[src/rtl/display_mux_ctrl_pkg.sv]
// Shared definitions for the display mux controller: mode encodings,
// digit indices and BCD helpers.
package display_mux_ctrl_pkg;

  localparam int unsigned BCD_W      = 4;
  localparam int unsigned NUM_DIGITS = 4;
  localparam int unsigned WORD_W     = NUM_DIGITS * BCD_W;

  typedef enum logic [1:0] {
    MODE_TIME  = 2'd0,
    MODE_SW    = 2'd1,
    MODE_ALARM = 2'd2,
    MODE_EDIT  = 2'd3
  } mode_e;

  typedef logic [1:0]       digit_idx_t;
  typedef logic [BCD_W-1:0] bcd_t;

  localparam digit_idx_t DIG_ONES      = 2'd0;
  localparam digit_idx_t DIG_TENS      = 2'd1;
  localparam digit_idx_t DIG_HUNDREDS  = 2'd2;
  localparam digit_idx_t DIG_THOUSANDS = 2'd3;

  // Extract one BCD nibble from a packed four-digit word; thousands sits in the top nibble.
  function automatic bcd_t bcd_nibble(input logic [WORD_W-1:0] word, input digit_idx_t idx);
    return word[idx*BCD_W +: BCD_W];
  endfunction

endpackage

[src/rtl/display_mux_ctrl_blink.sv]
// Free-running blink phase generator shared by the watch display blocks.
// Phase starts ON after reset and toggles every BLINK_HALF clock cycles.
module blink_gen #(
  parameter int unsigned BLINK_HALF = 25_000_000
) (
  input  logic clk,
  input  logic rst,
  output logic phase
);

  localparam int unsigned     CntW    = (BLINK_HALF > 1) ? $clog2(BLINK_HALF) : 1;
  localparam logic [CntW-1:0] CntLast = CntW'(BLINK_HALF - 1);

  logic [CntW-1:0] cnt_q;
  logic            phase_q;

  // Count out one half-period, then flip the phase and start over.
  always_ff @(posedge clk) begin
    if (rst) begin
      cnt_q   <= '0;
      phase_q <= 1'b1;
    end else if (cnt_q == CntLast) begin
      cnt_q   <= '0;
      phase_q <= ~phase_q;
    end else begin
      cnt_q   <= cnt_q + 1'b1;
    end
  end

  assign phase = phase_q;

endmodule

[src/rtl/display_mux_ctrl.sv]
// Display mux controller: owns the user mode FSM (view cycling, alarm digit
// editing, inactivity timeout), selects the BCD source for the four display
// digits and produces per-digit blanking for blink and leading-zero suppression.
// All outputs are registered and reflect the inputs of the previous cycle.
module display_mux_ctrl
  import display_mux_ctrl_pkg::*;
#(
  parameter int unsigned BLINK_HALF  = 25_000_000,
  parameter int unsigned TIMEOUT_SEC = 10
) (
  input  logic        clk,
  input  logic        rst,
  input  logic        btn_mode,
  input  logic        btn_sel,
  input  logic        sec_tick,
  input  logic [15:0] time_bcd,
  input  logic [15:0] sw_bcd,
  input  logic [15:0] alarm_bcd,
  input  logic        sw_running,
  input  logic        alarm_pending,
  output logic [3:0]  ones,
  output logic [3:0]  tens,
  output logic [3:0]  hundreds,
  output logic [3:0]  thousands,
  output logic [3:0]  blank,
  output logic [1:0]  mode,
  output logic [1:0]  edit_digit,
  output logic        adj_pulse,
  output logic        alarm_ack
);

  localparam int unsigned    ToW   = (TIMEOUT_SEC > 0) ? $clog2(TIMEOUT_SEC + 1) : 1;
  localparam logic [ToW-1:0] ToMax = ToW'(TIMEOUT_SEC);

  mode_e              mode_q, mode_d;
  digit_idx_t         edit_q, edit_d;
  logic [ToW-1:0]     to_q, to_d;
  logic               adj_q, adj_d;
  logic               ack_q, ack_d;
  bcd_t               ones_q, tens_q, hund_q, thou_q;
  logic [3:0]         blank_q, blank_d;
  logic [WORD_W-1:0]  src;
  logic               lz_en;
  logic [3:0]         edit_mask;
  logic               phase;
  logic               any_btn;
  logic               timed_out;
  logic               tick_counts;

  blink_gen #(
    .BLINK_HALF(BLINK_HALF)
  ) u_blink (
    .clk  (clk),
    .rst  (rst),
    .phase(phase)
  );

  assign any_btn     = btn_mode | btn_sel;
  assign timed_out   = (mode_q != MODE_TIME) && (to_q >= ToMax);
  // A running stopwatch is being watched, so its seconds do not count as idle time.
  assign tick_counts = !((mode_q == MODE_SW) && sw_running);

  // Mode FSM, edit digit and timeout counter next-state; btn_sel beats btn_mode.
  always_comb begin
    mode_d = mode_q;
    edit_d = edit_q;
    to_d   = to_q;
    adj_d  = 1'b0;
    ack_d  = 1'b0;
    if (alarm_pending) begin
      // Everything freezes; a press only acknowledges the alarm.
      ack_d = any_btn;
    end else if (timed_out) begin
      mode_d = MODE_TIME;
      to_d   = '0;
    end else begin
      unique case (mode_q)
        MODE_TIME: begin
          if (!btn_sel && btn_mode) mode_d = MODE_SW;
        end
        MODE_SW: begin
          if (!btn_sel && btn_mode) mode_d = MODE_ALARM;
        end
        MODE_ALARM: begin
          if (btn_sel) begin
            mode_d = MODE_EDIT;
            edit_d = DIG_THOUSANDS;
          end else if (btn_mode) begin
            mode_d = MODE_TIME;
          end
        end
        MODE_EDIT: begin
          if (btn_sel) begin
            if (edit_q == DIG_ONES) mode_d = MODE_ALARM;
            else                    edit_d = edit_q - 2'd1;
          end else if (btn_mode) begin
            adj_d = 1'b1;
          end
        end
        default: ;
      endcase
      if (any_btn || (mode_d != mode_q) || (mode_q == MODE_TIME)) begin
        to_d = '0;
      end else if (sec_tick && tick_counts) begin
        to_d = to_q + 1'b1;
      end
    end
  end

  // State registers.
  always_ff @(posedge clk) begin
    if (rst) begin
      mode_q <= MODE_TIME;
      edit_q <= DIG_THOUSANDS;
      to_q   <= '0;
    end else begin
      mode_q <= mode_d;
      edit_q <= edit_d;
      to_q   <= to_d;
    end
  end

  // Source select and blanking, evaluated for the state being entered.
  always_comb begin
    src       = time_bcd;
    lz_en     = 1'b1;
    blank_d   = '0;
    edit_mask = 4'b0001 << edit_d;
    if (!alarm_pending) begin
      unique case (mode_d)
        MODE_TIME:  begin src = time_bcd;  lz_en = 1'b1; end
        MODE_SW:    begin src = sw_bcd;    lz_en = 1'b0; end
        MODE_ALARM: begin src = alarm_bcd; lz_en = 1'b1; end
        // The thousands digit stays visible while it is the one being edited.
        MODE_EDIT:  begin src = alarm_bcd; lz_en = (edit_d != DIG_THOUSANDS); end
        default: ;
      endcase
    end
    if (lz_en && (bcd_nibble(src, DIG_THOUSANDS) == '0)) begin
      blank_d[DIG_THOUSANDS] = 1'b1;
    end
    if (!phase) begin
      if (alarm_pending)               blank_d = '1;
      else if (mode_d == MODE_EDIT)    blank_d = blank_d | edit_mask;
    end
  end

  // Output registers.
  always_ff @(posedge clk) begin
    if (rst) begin
      ones_q  <= '0;
      tens_q  <= '0;
      hund_q  <= '0;
      thou_q  <= '0;
      blank_q <= '0;
      adj_q   <= 1'b0;
      ack_q   <= 1'b0;
    end else begin
      ones_q  <= bcd_nibble(src, DIG_ONES);
      tens_q  <= bcd_nibble(src, DIG_TENS);
      hund_q  <= bcd_nibble(src, DIG_HUNDREDS);
      thou_q  <= bcd_nibble(src, DIG_THOUSANDS);
      blank_q <= blank_d;
      adj_q   <= adj_d;
      ack_q   <= ack_d;
    end
  end

  assign ones       = ones_q;
  assign tens       = tens_q;
  assign hundreds   = hund_q;
  assign thousands  = thou_q;
  assign blank      = blank_q;
  assign mode       = mode_q;
  assign edit_digit = edit_q;
  assign adj_pulse  = adj_q;
  assign alarm_ack  = ack_q;

endmodule
[config.mk]
export PLATFORM = asap7
export DESIGN_NAME = display_mux_ctrl
export DESIGN_NICKNAME = d
export VERILOG_FILES = /design/src/rtl/display_mux_ctrl_pkg.sv /design/src/rtl/display_mux_ctrl_blink.sv /design/src/rtl/display_mux_ctrl.sv
export SDC_FILE = /design/constraint.sdc
export NUM_CORES = 1
export LEC_CHECK = 0
export BUFFER_PORTS_ARGS = -buffer_cell BUFx4_ASAP7_75t_R
export CORE_ASPECT_RATIO = 1.25
export CORE_MARGIN = 1
export CORE_UTILIZATION = 45
export CORNER = TC
export CTS_CLUSTER_SIZE = 20
export DETAILED_ROUTE_END_ITERATION = 8
export HOLD_SLACK_MARGIN = 10.0
export PLACE_DENSITY = 0.79
export SLEW_MARGIN = 20
export SYNTH_ARGS = -nofsm -noshare
export SYNTH_HDL_FRONTEND = slang
export SYNTH_HIERARCHICAL = 1
export SYNTH_MINIMUM_KEEP_SIZE = 0
export SYNTH_SLANG_ARGS = --single-unit
[constraint.sdc]
# times in ps, capacitances in fF
create_clock -name clk -period 560 [get_ports clk]
set_input_delay 112 -clock clk [delete_from_list [all_inputs] [get_ports clk]]
set_output_delay 112 -clock clk [all_outputs]
set_load 0.5 [all_outputs]
Word level (Yosys, flattened, before mapping)
Index checks and enable logic that the tools add are counted.

Word-level logic and storage cells: 83. Memory bits (writable): 0. Bits in latches: 0. Memories kept: 0. Bits in read-only memories: 0. Input bits: 55. Output and inout port bits: 26. Register bits after elaboration: 56.

Reductions and logical operators: 22. Multiplexer cells: 29. Bitwise gates (word level): 5. Multipliers: 0. Order comparisons: 1. Shift operators: 1. Eq/ne operators: 9. $add $sub $neg: 3. Div/mod/pow operators: 0.

Operators with widths (count): one-hot mux 16 bit (3 select lines) (1); two-way mux 2 bit (15); adder 25 x 1 -> 25 bit, second input constant (1); == test 25 bit, second input constant (1); two-way mux 4 bit (6); two-way mux 16 bit (1); OR reduction 2 bit (5); == test 2 bit, second input constant (4); one-hot mux 2 bit (4 select lines) (1); zero test 2 bit (3); logical AND 1 bit (5); OR reduction 5 bit (1); adder 4 x 1 -> 4 bit, second input constant (1); == test 2 x 1 -> 1 bit, second input constant (2); greater-or-equal comparator 4 bit, second input constant (1); zero test 4 bit (1); OR 4 bit (1); one-hot mux 2 bit (2 select lines) (1); << shifter 1 x 2 -> 4 bit, first input constant (1); two-way mux 1 bit (3); NOT 1 bit (3); one-hot mux 1 bit (3 select lines) (1); nonzero test 3 bit (1); zero test 1 bit (2); other kinds (7) (8).

Logic depth before layout (Yosys ltp)
Gate-level depths: netlist (run 1).

Depth in word-level cells: 19. Depth in mapped cells: 10. Gate-level depth less buffers: 7.

Cells and area by module
The synthesis (run 1) kept the hierarchy.

Modules (own cells, without submodules): display_mux_ctrl (cells an instance 201, seq. area each 8.748 µm², area an instance 25.253 µm², instances 1); blink_gen (cells an instance 117, seq. area each 7.582 µm², area an instance 16.490 µm², instances 1).

Worst setup path before layout (run 1)
Ideal clock, no wire load.

Path kind: input -> register. From: input btn_sel. To: register blank_q[3] (netlist: blank[3]). Data arrival time: 372.8 ps. Data required time: 538.4 ps. Library setup time: 21.6 ps. Path buffers: 1. Path slack: 165.6 ps. Stages on the path: 8. Cell sequence: BUFx3 > INVx1 > OR4x1 > AOI221x1 > OAI21x1 > AO221x1 > OR5x1 > OAI22x1.

Word-level cells in the longest chain between the ends: 19. Elaborated cells between the ends (all ways): 35. Classes of those cells: eq/ne (4); shift (1); mux (22); bitwise (1); reduce/logical (7).

RTL lines: start, declared (RTL line display_mux_ctrl.sv:14) `input logic btn_sel,`; zero test 1 bit (RTL line display_mux_ctrl.sv:79, display_mux_ctrl.sv:82); logical AND 1 bit (RTL line display_mux_ctrl.sv:79, display_mux_ctrl.sv:82); two-way mux 2 bit (on tied branches) (RTL line display_mux_ctrl.sv:82, display_mux_ctrl.sv:79); one-hot mux 2 bit (4 select lines) (RTL line display_mux_ctrl.sv:77) `unique case (mode_q)`; two-way mux 2 bit (RTL line display_mux_ctrl.sv:73) `end else if (timed_out) begin`; two-way mux 2 bit (RTL line display_mux_ctrl.sv:70) `if (alarm_pending) begin`; two-way mux 2 bit (RTL line display_mux_ctrl.sv:73); two-way mux 2 bit (RTL line display_mux_ctrl.sv:70); [... 3 more ...]; two-way mux 16 bit (RTL line display_mux_ctrl.sv:129) `if (!alarm_pending) begin`; zero test 4 bit (RTL line display_mux_ctrl.sv:139) `if (lz_en && (bcd_nibble(src, DIG_THOUSANDS) == '0)) begin`; logical AND 1 bit (RTL line display_mux_ctrl.sv:139); two-way mux 1 bit (RTL line display_mux_ctrl.sv:139); OR 4 bit (RTL line display_mux_ctrl.sv:144) `else if (mode_d == MODE_EDIT) blank_d = blank_d | edit_mask;`; two-way mux 4 bit (RTL line display_mux_ctrl.sv:144); two-way mux 4 bit (RTL line display_mux_ctrl.sv:143) `if (alarm_pending) blank_d = '1;`; two-way mux 4 bit (*) (RTL line display_mux_ctrl.sv:142) `if (!phase) begin`; end signal, assigned (RTL line display_mux_ctrl.sv:163) `blank_q <= blank_d;`; end, declared (RTL line display_mux_ctrl.sv:41) `logic [3:0] blank_q, blank_d;`.

Mark *: on every way between the ends. The rest lies on a longest branch, timed or not. The select of a mux whose other input is x is not followed. A chain may end at the register's enable or synchronous reset.

Worst setup path in the final report (run 1)
From: register to_q[1]. To: register blank_q[3] (netlist: blank[3]).

Word-level cells in the longest chain between the ends: 15. Elaborated cells between the ends (all ways): 25. Classes of those cells: order compare (1); eq/ne (4); shift (1); mux (12); bitwise (1); reduce/logical (6).

RTL lines: start, declared (RTL line display_mux_ctrl.sv:37) `logic [ToW-1:0] to_q, to_d;`; start signal, assigned (RTL line display_mux_ctrl.sv:119) `to_q <= to_d;`; greater-or-equal comparator 4 bit (*) (RTL line display_mux_ctrl.sv:59) `assign timed_out = (mode_q != MODE_TIME) && (to_q >= ToMax);`; logical AND 1 bit (*) (RTL line display_mux_ctrl.sv:59); two-way mux 2 bit (RTL line display_mux_ctrl.sv:73); two-way mux 2 bit (RTL line display_mux_ctrl.sv:70); == test 2 bit (on tied branches) (RTL line display_mux_ctrl.sv:130, display_mux_ctrl.sv:144); OR reduction 2 bit (no source line); one-hot mux 16 bit (3 select lines) (RTL line display_mux_ctrl.sv:130) `unique case (mode_d)`; two-way mux 16 bit (RTL line display_mux_ctrl.sv:129); zero test 4 bit (RTL line display_mux_ctrl.sv:139); logical AND 1 bit (RTL line display_mux_ctrl.sv:139); two-way mux 1 bit (RTL line display_mux_ctrl.sv:139); OR 4 bit (RTL line display_mux_ctrl.sv:144); two-way mux 4 bit (RTL line display_mux_ctrl.sv:144); two-way mux 4 bit (RTL line display_mux_ctrl.sv:143); two-way mux 4 bit (*) (RTL line display_mux_ctrl.sv:142).

Mark *: on every way between the ends. The rest lies on a longest branch, timed or not.

==> reports/qor.txt, run 1 <==
Num CTS Buffers: 5
M3 routed WL: 417 microns
Worst Reg-to-Reg Cells: 7
placed insts: 462
PwrDens: 4180 nW/um^2
I/O pins: 81
worst path arrival time: 428 ps
crit-path max FO: 8
vias: 3020
P&R area growth vs syn: 23.6%
post-CTS sizing: 0
Post-Syn Area: 41.7 sq um
syn nets: 373
CP Data Required Time: 604 ps
crit path launch: to_q[1]$_SDFFE_PP0P_
RSZ-0062 raised after global routing: false
Mapped Avg Cell Area: 0.131 sq um
ys async rst share: 0%
area share of the largest cell type after synthesis: 39.1%
Setup CP Type: reg2reg
Clock Tree Buf Depth: 2
Power Total: 216 uW
post-synthesis cell type count: 37
initial core utilization: 46.2%
Commonest cells post-synth: DFFHQNx1 (56), INVx1 (35), OA21x2 (34)
DIE AREA: 136 sq um
Hold Path Class: reg2reg
M2 WL: 284 microns
Area contributors post-synth: DFFHQNx1 (39%), OA21x2 (8.3%), AND2x2 (4.6%)
Hold Buf Count CTS: 0
final setup fails: 0
Tmin final: 384 ps
Max Cap Violations: 0
CP Capture Point: blank[3]$_SDFF_PP0_
Critical R2R Launch: to_q[1]$_SDFFE_PP0P_
gr usage total: 7.74%
Final period util: 68.6%
CTS H-tree lvls: 2
R2R Setup Slk: 176 ps
ANT cells: 0
max layer used: M5
clk sink count: 56
largest net degree at the start of global routing: 27
Slew @ Worst Pin: 160 ps
row cnt: 39
Placed Area: 50.9 sq um
GR Overflow Total: 0
IO Port Bufs: 80
layout cell share with drive strength beyond 1: 49.7%
CTS tree: done
most common cell in the netlist: DFFHQNx1
ANT nets after route: 0
Most used DFF post-synth: DFFHQNx1
flops & latches, synth: 56
Clock Skews: 7.88 ps
DIE WIDTH: 10.6 microns
final WL: 820 microns
sequential cell area fraction in the yosys report: 39.1%
vias per inst: 6.43
DRC violations left: 0
Setup Fix Bufs, Post-CTS: 0
Core Region: 90.4 sq um
Synthesis Warnings: 33
post-route insts no fill: 470
LEAKAGE: 47.9 nW
number of global-route vias before repair: 2982
Hold Vio Cnt, Final: 0
post-detail-place hpwl: 661 microns
fmax: 2.60 GHz
clock transition at the registers of the reported paths: 49 ps
Pre-antenna DRT Iters: 3
Post-Layout Inst Area: 51.6 sq um
setup tns final: 0 ps
clock insertion delay at the later pin of the skew report: 61 ps
critical path startpoint category: flip-flop
DRT iter0 DRCs: 79
utilization after layout: 57.1%
chip height: 12.8 microns
# nets final: 446
Slew HR: 49.9%
Routability Congestion: 0.578
root buf cell: BUFx2
reg2reg end: blank[3]$_SDFF_PP0_
Critical Path End Type: flip-flop
global-route wire length before repair: 1360 microns
cell accounting for the most synthesized area: DFFHQNx1
Pins Over Slew Limit: 0
DR WL/cell: 1.74 microns
worst vdd ir: 1260 uV
Synth Instances: 318
outcome: complete, no violations
routed wl M4: 76 microns
## metrics by stage
stage	worst slack, ps	hold slack [ps]
after floorplan	166	63.2
after global placement	122	65.1
after detailed placement	119	65.9
after CTS	177	64.8
after global routing	166	67.6
final	176	65.3
## worst min-delay path by stage
stage,slack [ps],depth (start not counted),end,startpoint
2_1_floorplan,63,2,to_q[0]$_SDFFE_PP0P_,to_q[0]$_SDFFE_PP0P_
3_5_place_dp,66,2,to_q[0]$_SDFFE_PP0P_,to_q[0]$_SDFFE_PP0P_
3_3_place_gp,65,2,to_q[0]$_SDFFE_PP0P_,to_q[0]$_SDFFE_PP0P_
6_report,65,2,to_q[0]$_SDFFE_PP0P_,to_q[0]$_SDFFE_PP0P_
4_1_cts,65,2,to_q[0]$_SDFFE_PP0P_,to_q[0]$_SDFFE_PP0P_
5_1_grt,68,2,to_q[0]$_SDFFE_PP0P_,to_q[0]$_SDFFE_PP0P_
## logic make-up (layout without fill, tap and decap cells)
| family | Yosys count | in the layout | share of synthesized area (%) |
|---|---|---|---|
| AND/OR/NAND/NOR | 115 | 115 | 26.3 |
| AO/OA/AOI/OAI | 89 | 89 | 25.1 |
| flip-flops | 56 | 56 | 39.1 |
| buffers and inverters | 52 | 126 | 7.09 |
| XOR/XNOR | 6 | 6 | 2.31 |
## sequential cells by signal (all words and copies together), names as in the netlist, 2 cells and up
register,flops
u_blink/cnt_q,25
blank,4
hundreds,4
ones,4
tens,4
thousands,4
to_q,4
edit_digit,2
mode,2
## per-layer routing
metal	vias up	GRT usage (%)
M7	-	0
M6	0	0
M5	0	2.78
M4	49	3.49
M3	191	16.6
M2	1533	14.8
M1	1247	-
## worst max-delay path, stage by stage, from the launching register on
cell and delay, ps:
DFFHQNx1 71, AO21x1 52, OA211x2 60, OR3x2 50
OR3x1 36, OA222x2 33, OR5x1 48, OAI22x1 16
## where the power goes
part	internal (mW)	switching, mW
Sequential	0.121	0.00190
Combinational	0.0255	0.0151
Clock	0.0144	0.0377
## area by class of cell
| class | instances | area (sq um) |
|---|---|---|
| well taps | 78 | 2.27 |
| clock buffers | 6 | 0.481 |
| repair buffers | 80 | 8.16 |
| multi-input cells | 210 | 22.5 |
| inverters | 38 | 1.71 |
| clock inverters | 2 | 0.175 |
| flip-flops and latches | 56 | 16.3 |
| fillers | 467 | 38.8 |
## placed cells by master (no fill, tap or decap), types with 3 or more instances in the layout
master     n
AND3x1    21
OR3x1     15
OA22x2    10
OA211x2   13
INVx2      3
BUFx4     80
XOR2x2     5
AO21x1    10
OR4x1      8
NAND2x1   21
OR5x1      3
BUFx2      5
OAI21x1   11
OA21x2    34
AND2x2    22
OR2x2      7
INVx1     35
NOR2x1     7
DFFHQNx1  56
Note: power is estimated with default switching activity, not from simulation.
==> run 2, diff against run 1 <==
clock period = 400 ps   (was 560 ps; I/O delays follow)
==> reports/qor.txt, run 2 (synthesized netlist as in run 1, its figures left out) <==
placed insts: 468 (+1.3%)
post-detail-place hpwl: 669 microns (+1.3%)
chip height: 12.8 microns (unchanged)
DIE WIDTH: 10.6 microns (unchanged)
clock insertion delay at the later pin of the skew report: 59 ps (-2 ps)
worst path arrival time: 412 ps (-16 ps)
CP max stage delay: 72 ps (about the same)
ANT cells: 0 (unchanged)
P&R area growth vs syn: 24.8%
clk sink count: 56 (unchanged)
Clock Tree Buf Depth: 2 (unchanged)
number of global-route vias before repair: 3057 (+2.5%)
Slew @ Worst Pin: 156 ps (-4.19 ps)
CTS H-tree lvls: 2 (unchanged)
row cnt: 39 (unchanged)
outcome: complete, no violations
LEAKAGE: 48.7 nW (+1.7%)
Hold Buf Count CTS: 0 (unchanged)
Critical Path End Type: flip-flop
I/O pins: 81 (unchanged)
# nets final: 452 (+1.3%)
RSZ-0062 raised after global routing: false
Pre-antenna DRT Iters: 4 (+1)
fmax: 2.70 GHz (+3.7%)
IO Port Bufs: 80 (unchanged)
post-route insts no fill: 476 (+1.3%)
buffers plus inverters on the worst setup path: 0 (unchanged)
Core Region: 90.4 sq um (unchanged)
Power Total: 302 uW (+40%)
PwrDens: 5790 nW/um^2 (+39%)
vias per inst: 6.45 (+0.41%)
Tmin final: 370 ps (-13.9 ps)
CP max-delay cell: DFFHQNx1
critical path startpoint category: flip-flop
DR WL/cell: 1.73 microns (-0.78%)
Pins Over Slew Limit: 0 (unchanged)
setup tns final: 0 ps (unchanged)
final WL: 824 microns (+0.49%)
Hold Vio Cnt, Final: 0 (unchanged)
Clock Skews: 6.68 ps (-1.20 ps)
Max Cap Violations: 0 (unchanged)
max reg flops: 25 (unchanged)
Num CTS Buffers: 5 (unchanged)
worst-path cell chain: AO21x1, OA211x2, OR3x2, OR3x1, OA222x2, OR5x1, OAI22x1
vias: 3071 (+1.7%)
initial core utilization: 46.2% (unchanged)
Most flops, register: u_blink/cnt_q
layout cell share with drive strength beyond 1: 50.5% (+0.76 points)
GR Overflow Total: 0 (unchanged)
post-CTS sizing: 0 (unchanged)
Setup CP Type: reg2reg
root buf cell: BUFx2
most frequent cells in the layout: BUFx4 (80), DFFHQNx1 (56), INVx1 (35)
CP Data Required Time: 442 ps (-162 ps)
clock transition at the registers of the reported paths: 47 ps (-2 ps)
largest net degree at the start of global routing: 24 (-11%)
Final period util: 92.6% (+24 points)
gr usage total: 7.77% (+0.034 points)
DRT iter0 DRCs: 63 (-20%)
global-route wire length before repair: 1360 microns (+0.22%)
Slew HR: 51.2% (+1.3 points)
DRC violations left: 0 (unchanged)
commonest non-fill, non-tap cell in the layout: BUFx4
WHS: 52.5 ps (-12.8 ps)
ANT nets after route: 0 (unchanged)
DIE AREA: 136 sq um (unchanged)
crit-path max FO: 8 (unchanged)
Routability Congestion: 0.582 (+0.80%)
worst vdd ir: 1650 uV (+31%)
final setup fails: 0 (unchanged)
Hold Path Class: in2reg
Top delay family on crit path: compound AO/OA/AOI/OAI gates
utilization after layout: 57.6% (+0.55 points)
CTS tree: done
Setup Fix Bufs, Post-CTS: 0 (unchanged)
## run 2: cell types whose count changed in the layout (fill, tap and decap cells not counted), sizes merged
cell,change
BUF,+8
INV,-2
## run 2: stage by stage
stage	worst slack (ps)	area [sq um]
2_1_floorplan	37.6	41.7
3_3_place_gp	42.7	51.5
3_5_place_dp	39.5	51.5
4_1_cts	33.7	52.1
5_1_grt	23.5	52.1
6_report	29.8	52.1
## run 2: final timing paths
path / startpoint / end / slack, ps / cells past startpoint
setup reg to reg: to_q[1]$_SDFFE_PP0P_ / blank[3]$_SDFF_PP0_ / 30 / 7
setup / recovery: to_q[1]$_SDFFE_PP0P_ / blank[3]$_SDFF_PP0_ / 30 / 7
hold / removal: rst / u_blink/phase$_SDFFE_PP1P_ / 53 / 3
hold reg to reg: u_blink/cnt_q[4]$_SDFF_PP0_ / u_blink/cnt_q[4]$_SDFF_PP0_ / 64 / 2
## run 2: per-layer routing
layer | wire length, microns | GRT usage [%]
M7 | 0 | 0
M6 | 0 | 0
M2 | 281 | 15.1
M3 | 430 | 16.5
M5 | 41 | 3.02
M4 | 70 | 3.22
## run 2: power by group
group	internal, mW	leakage (nW)	switching (mW)	total, mW
logic	0.0370	35.7	0.0217	0.0587
registers	0.169	12.4	0.00264	0.172
clock network	0.0222	0.614	0.0490	0.0712
## run 2: final cells by class
| cell class | instances | area, sq um |
|---|---|---|
| Multi-Input combinational cell | 210 | 22.5 |
| Fill cell | 478 | 38.3 |
| Inverter | 38 | 1.71 |
| Timing Repair Buffer | 86 | 8.69 |
| Clock buffer | 8 | 0.627 |
| Sequential cell | 56 | 16.3 |
| Tap cell | 78 | 2.27 |
## run 2: tightest hold or removal path: cells and delay by family
family	cells	cell delay (ps)
buffers and inverters	2	41
and+or+nand+nor	1	11
==> run 3, diff against run 2 <==
==> constraint.sdc (replaced) <==
# times in ps, capacitances in fF
create_clock -name clk -period 400 [get_ports clk]
set_input_delay 40 -clock clk [delete_from_list [all_inputs] [get_ports clk]]
set_output_delay 40 -clock clk [all_outputs]
set_load 0.5 [all_outputs]
==> reports/qor.txt, run 3 (synthesized netlist as in run 1, its figures left out) <==
R2R Setup Slk: 24 ps (-6 ps)
DR WL/cell: 1.79 microns (+3.3%)
global-route wire length before repair: 1410 microns (+3.5%)
CP max-delay cell: DFFHQNx1
max reg flops: 25 (unchanged)
worst path arrival time: 431 ps (+19 ps)
Worst Reg-to-Reg Cells: 8 (+1)
Num CTS Buffers: 5 (unchanged)
IO Port Bufs: 80 (unchanged)
CTS tree: done
Hold Path Sink: hundreds[0]$_SDFF_PP0_
worst-path cell chain: INVx2, OA211x2, AOI221x1, OAI21x1, AO221x1, OR5x1, OAI22x1, BUFx2
clock transition at the registers of the reported paths: 51 ps (+4 ps)
LEAKAGE: 48.8 nW (+0.18%)
Post-Layout Inst Area: 52.2 sq um (+0.14%)
Hold Buf Count CTS: 2 (+2)
Pre-antenna DRT Iters: 2 (-2)
DIE AREA: 136 sq um (unchanged)
final setup fails: 0 (unchanged)
Setup CP Type: reg2reg
most frequent cells in the layout: BUFx4 (80), DFFHQNx1 (56), INVx1 (35)
commonest non-fill, non-tap cell in the layout: BUFx4
Setup Fix Bufs, Post-CTS: 0 (unchanged)
HP Start: time_bcd[8]
setup tns final: 0 ps (unchanged)
DRC violations left: 0 (unchanged)
CTS H-tree lvls: 2 (unchanged)
Hold Path Class: in2reg
worst vdd ir: 2010 uV (+22%)
Slew @ Worst Pin: 163 ps (+6.31 ps)
row cnt: 39 (unchanged)
buffers plus inverters on the worst setup path: 2 (+2)
GR Overflow Total: 0 (unchanged)
CP max stage delay: 81 ps (+10 ps)
outcome: complete, no violations
Slew HR: 49.2% (-2.0 points)
ANT nets after route: 0 (unchanged)
critical path startpoint category: flip-flop
crit-path max FO: 9 (+1)
initial core utilization: 46.2% (unchanged)
layout cell share with drive strength beyond 1: 50.6% (+0.12 points)
Critical Path End Type: flip-flop
largest net degree at the start of global routing: 24 (unchanged)
final WL: 853 microns (+3.5%)
Clock Skews: 7.45 ps (+0.770 ps)
number of global-route vias before repair: 3069 (+0.39%)
Worst Hold Depth: 3 (unchanged)
PwrDens: 5830 nW/um^2 (+0.62%)
Max Cap Violations: 0 (unchanged)
vias per inst: 6.40 (-0.76%)
DIE WIDTH: 10.6 microns (unchanged)
Pins Over Slew Limit: 0 (unchanged)
Final period util: 94.1% (+1.5 points)
M3 routed WL: 432 microns (+0.47%)
Top delay family on crit path: compound AO/OA/AOI/OAI gates
P&R area growth vs syn: 24.9%
M2 WL: 302 microns (+7.5%)
Critical R2R Launch: mode[0]$_SDFF_PP0_
gr usage total: 8.03% (+0.26 points)
post-detail-place hpwl: 687 microns (+2.6%)
root buf cell: BUFx2
vias: 3054 (-0.55%)
routed wl M4: 77 microns (+10%)
clock insertion delay at the later pin of the skew report: 61 ps (+2 ps)
Hold Vio Cnt, Final: 0 (unchanged)
post-CTS sizing: 0 (unchanged)
ANT cells: 0 (unchanged)
Clock Tree Buf Depth: 2 (unchanged)
chip height: 12.8 microns (unchanged)
Tmin final: 376 ps (+6.05 ps)
Most flops, register: u_blink/cnt_q
I/O pins: 81 (unchanged)
DRT iter0 DRCs: 40 (-37%)
# nets final: 453 (+0.22%)
Placed Area: 51.3 sq um (-0.34%)
RSZ-0062 raised after global routing: false
reg2reg end: blank[3]$_SDFF_PP0_
CP Data Required Time: 455 ps (+13 ps)
Core Region: 90.4 sq um (unchanged)
clk sink count: 56 (unchanged)
Routability Congestion: 0.536 (-8.0%)
fmax: 2.66 GHz (-1.6%)
## run 3: cell types whose count changed in the layout (fill, tap and decap cells not counted)
| cell | previous run | this run |
|---|---|---|
| BUFx3 | 6 | 4 |
| BUFx2 | 7 | 8 |
| INVx3 | 0 | 1 |
| INVx5 | 0 | 1 |
## run 3: power breakdown
part	total, mW	leakage, nW	internal (mW)	switching, mW
Clock	0.0741	0.682	0.0202	0.0539
Combinational	0.0580	35.7	0.0365	0.0214
Sequential	0.172	12.4	0.169	0.00266
Total	0.304	48.8	0.226	0.0780
## run 3: worst max path at each step
stage	cells after the start	endpoint	slack [ps]	startpoint
6_report	8	blank[3]$_SDFF_PP0_	24	mode[0]$_SDFF_PP0_
3_5_place_dp	7	blank[3]$_SDFF_PP0_	45	mode[0]$_SDFF_PP0_
3_3_place_gp	7	blank[3]$_SDFF_PP0_	49	mode[0]$_SDFF_PP0_
2_1_floorplan	8	blank[3]$_SDFF_PP0_	54	to_q[1]$_SDFFE_PP0P_
5_1_grt	8	blank[3]$_SDFF_PP0_	12	mode[0]$_SDFF_PP0_
4_1_cts	8	blank[3]$_SDFF_PP0_	26	mode[0]$_SDFF_PP0_
## run 3: area by class of cell
| cell class | count | area, sq um |
|---|---|---|
| clock inverters | 2 | 0.175 |
| clock buffers | 6 | 0.481 |
| flip-flops and latches | 56 | 16.3 |
| well taps | 78 | 2.27 |
| inverters | 38 | 1.71 |
| fillers | 497 | 38.3 |
| multi-input cells | 210 | 22.5 |
| repair buffers | 87 | 8.73 |
## run 3: routing by layer
metal  global-route usage [%]  part of all wire (%)  vias up
M7                          0                     0        -
M1                          -                     -     1261
M2                       16.0                    35     1572
M3                       16.9                    51      170
M6                          0                     0        0
M4                       3.34                   9.0       51
M5                       2.84                   4.8        0
## run 3: worst register-to-register path: stages (launching register included)
cell and delay, ps:
DFFHQNx1 81, INVx2 29, OA211x2 47, AOI221x1 40, OAI21x1 41, AO221x1 45
OR5x1 51, OAI22x1 16, BUFx2 21
## run 3: metrics by stage
step           hold WS, ps  setup WS (ps)  utilization, %  power, mW  std cells
4_1_cts               13.1           26.3            57.6      0.305        476
5_1_grt               12.3           11.5            57.7      0.314        477
3_5_place_dp          65.9           44.5            56.7      0.237        466
6_report              17.3           23.7            57.7      0.304        477
3_3_place_gp          65.5           49.0            56.7      0.237        466
2_1_floorplan         51.7           53.6               -      0.212        318
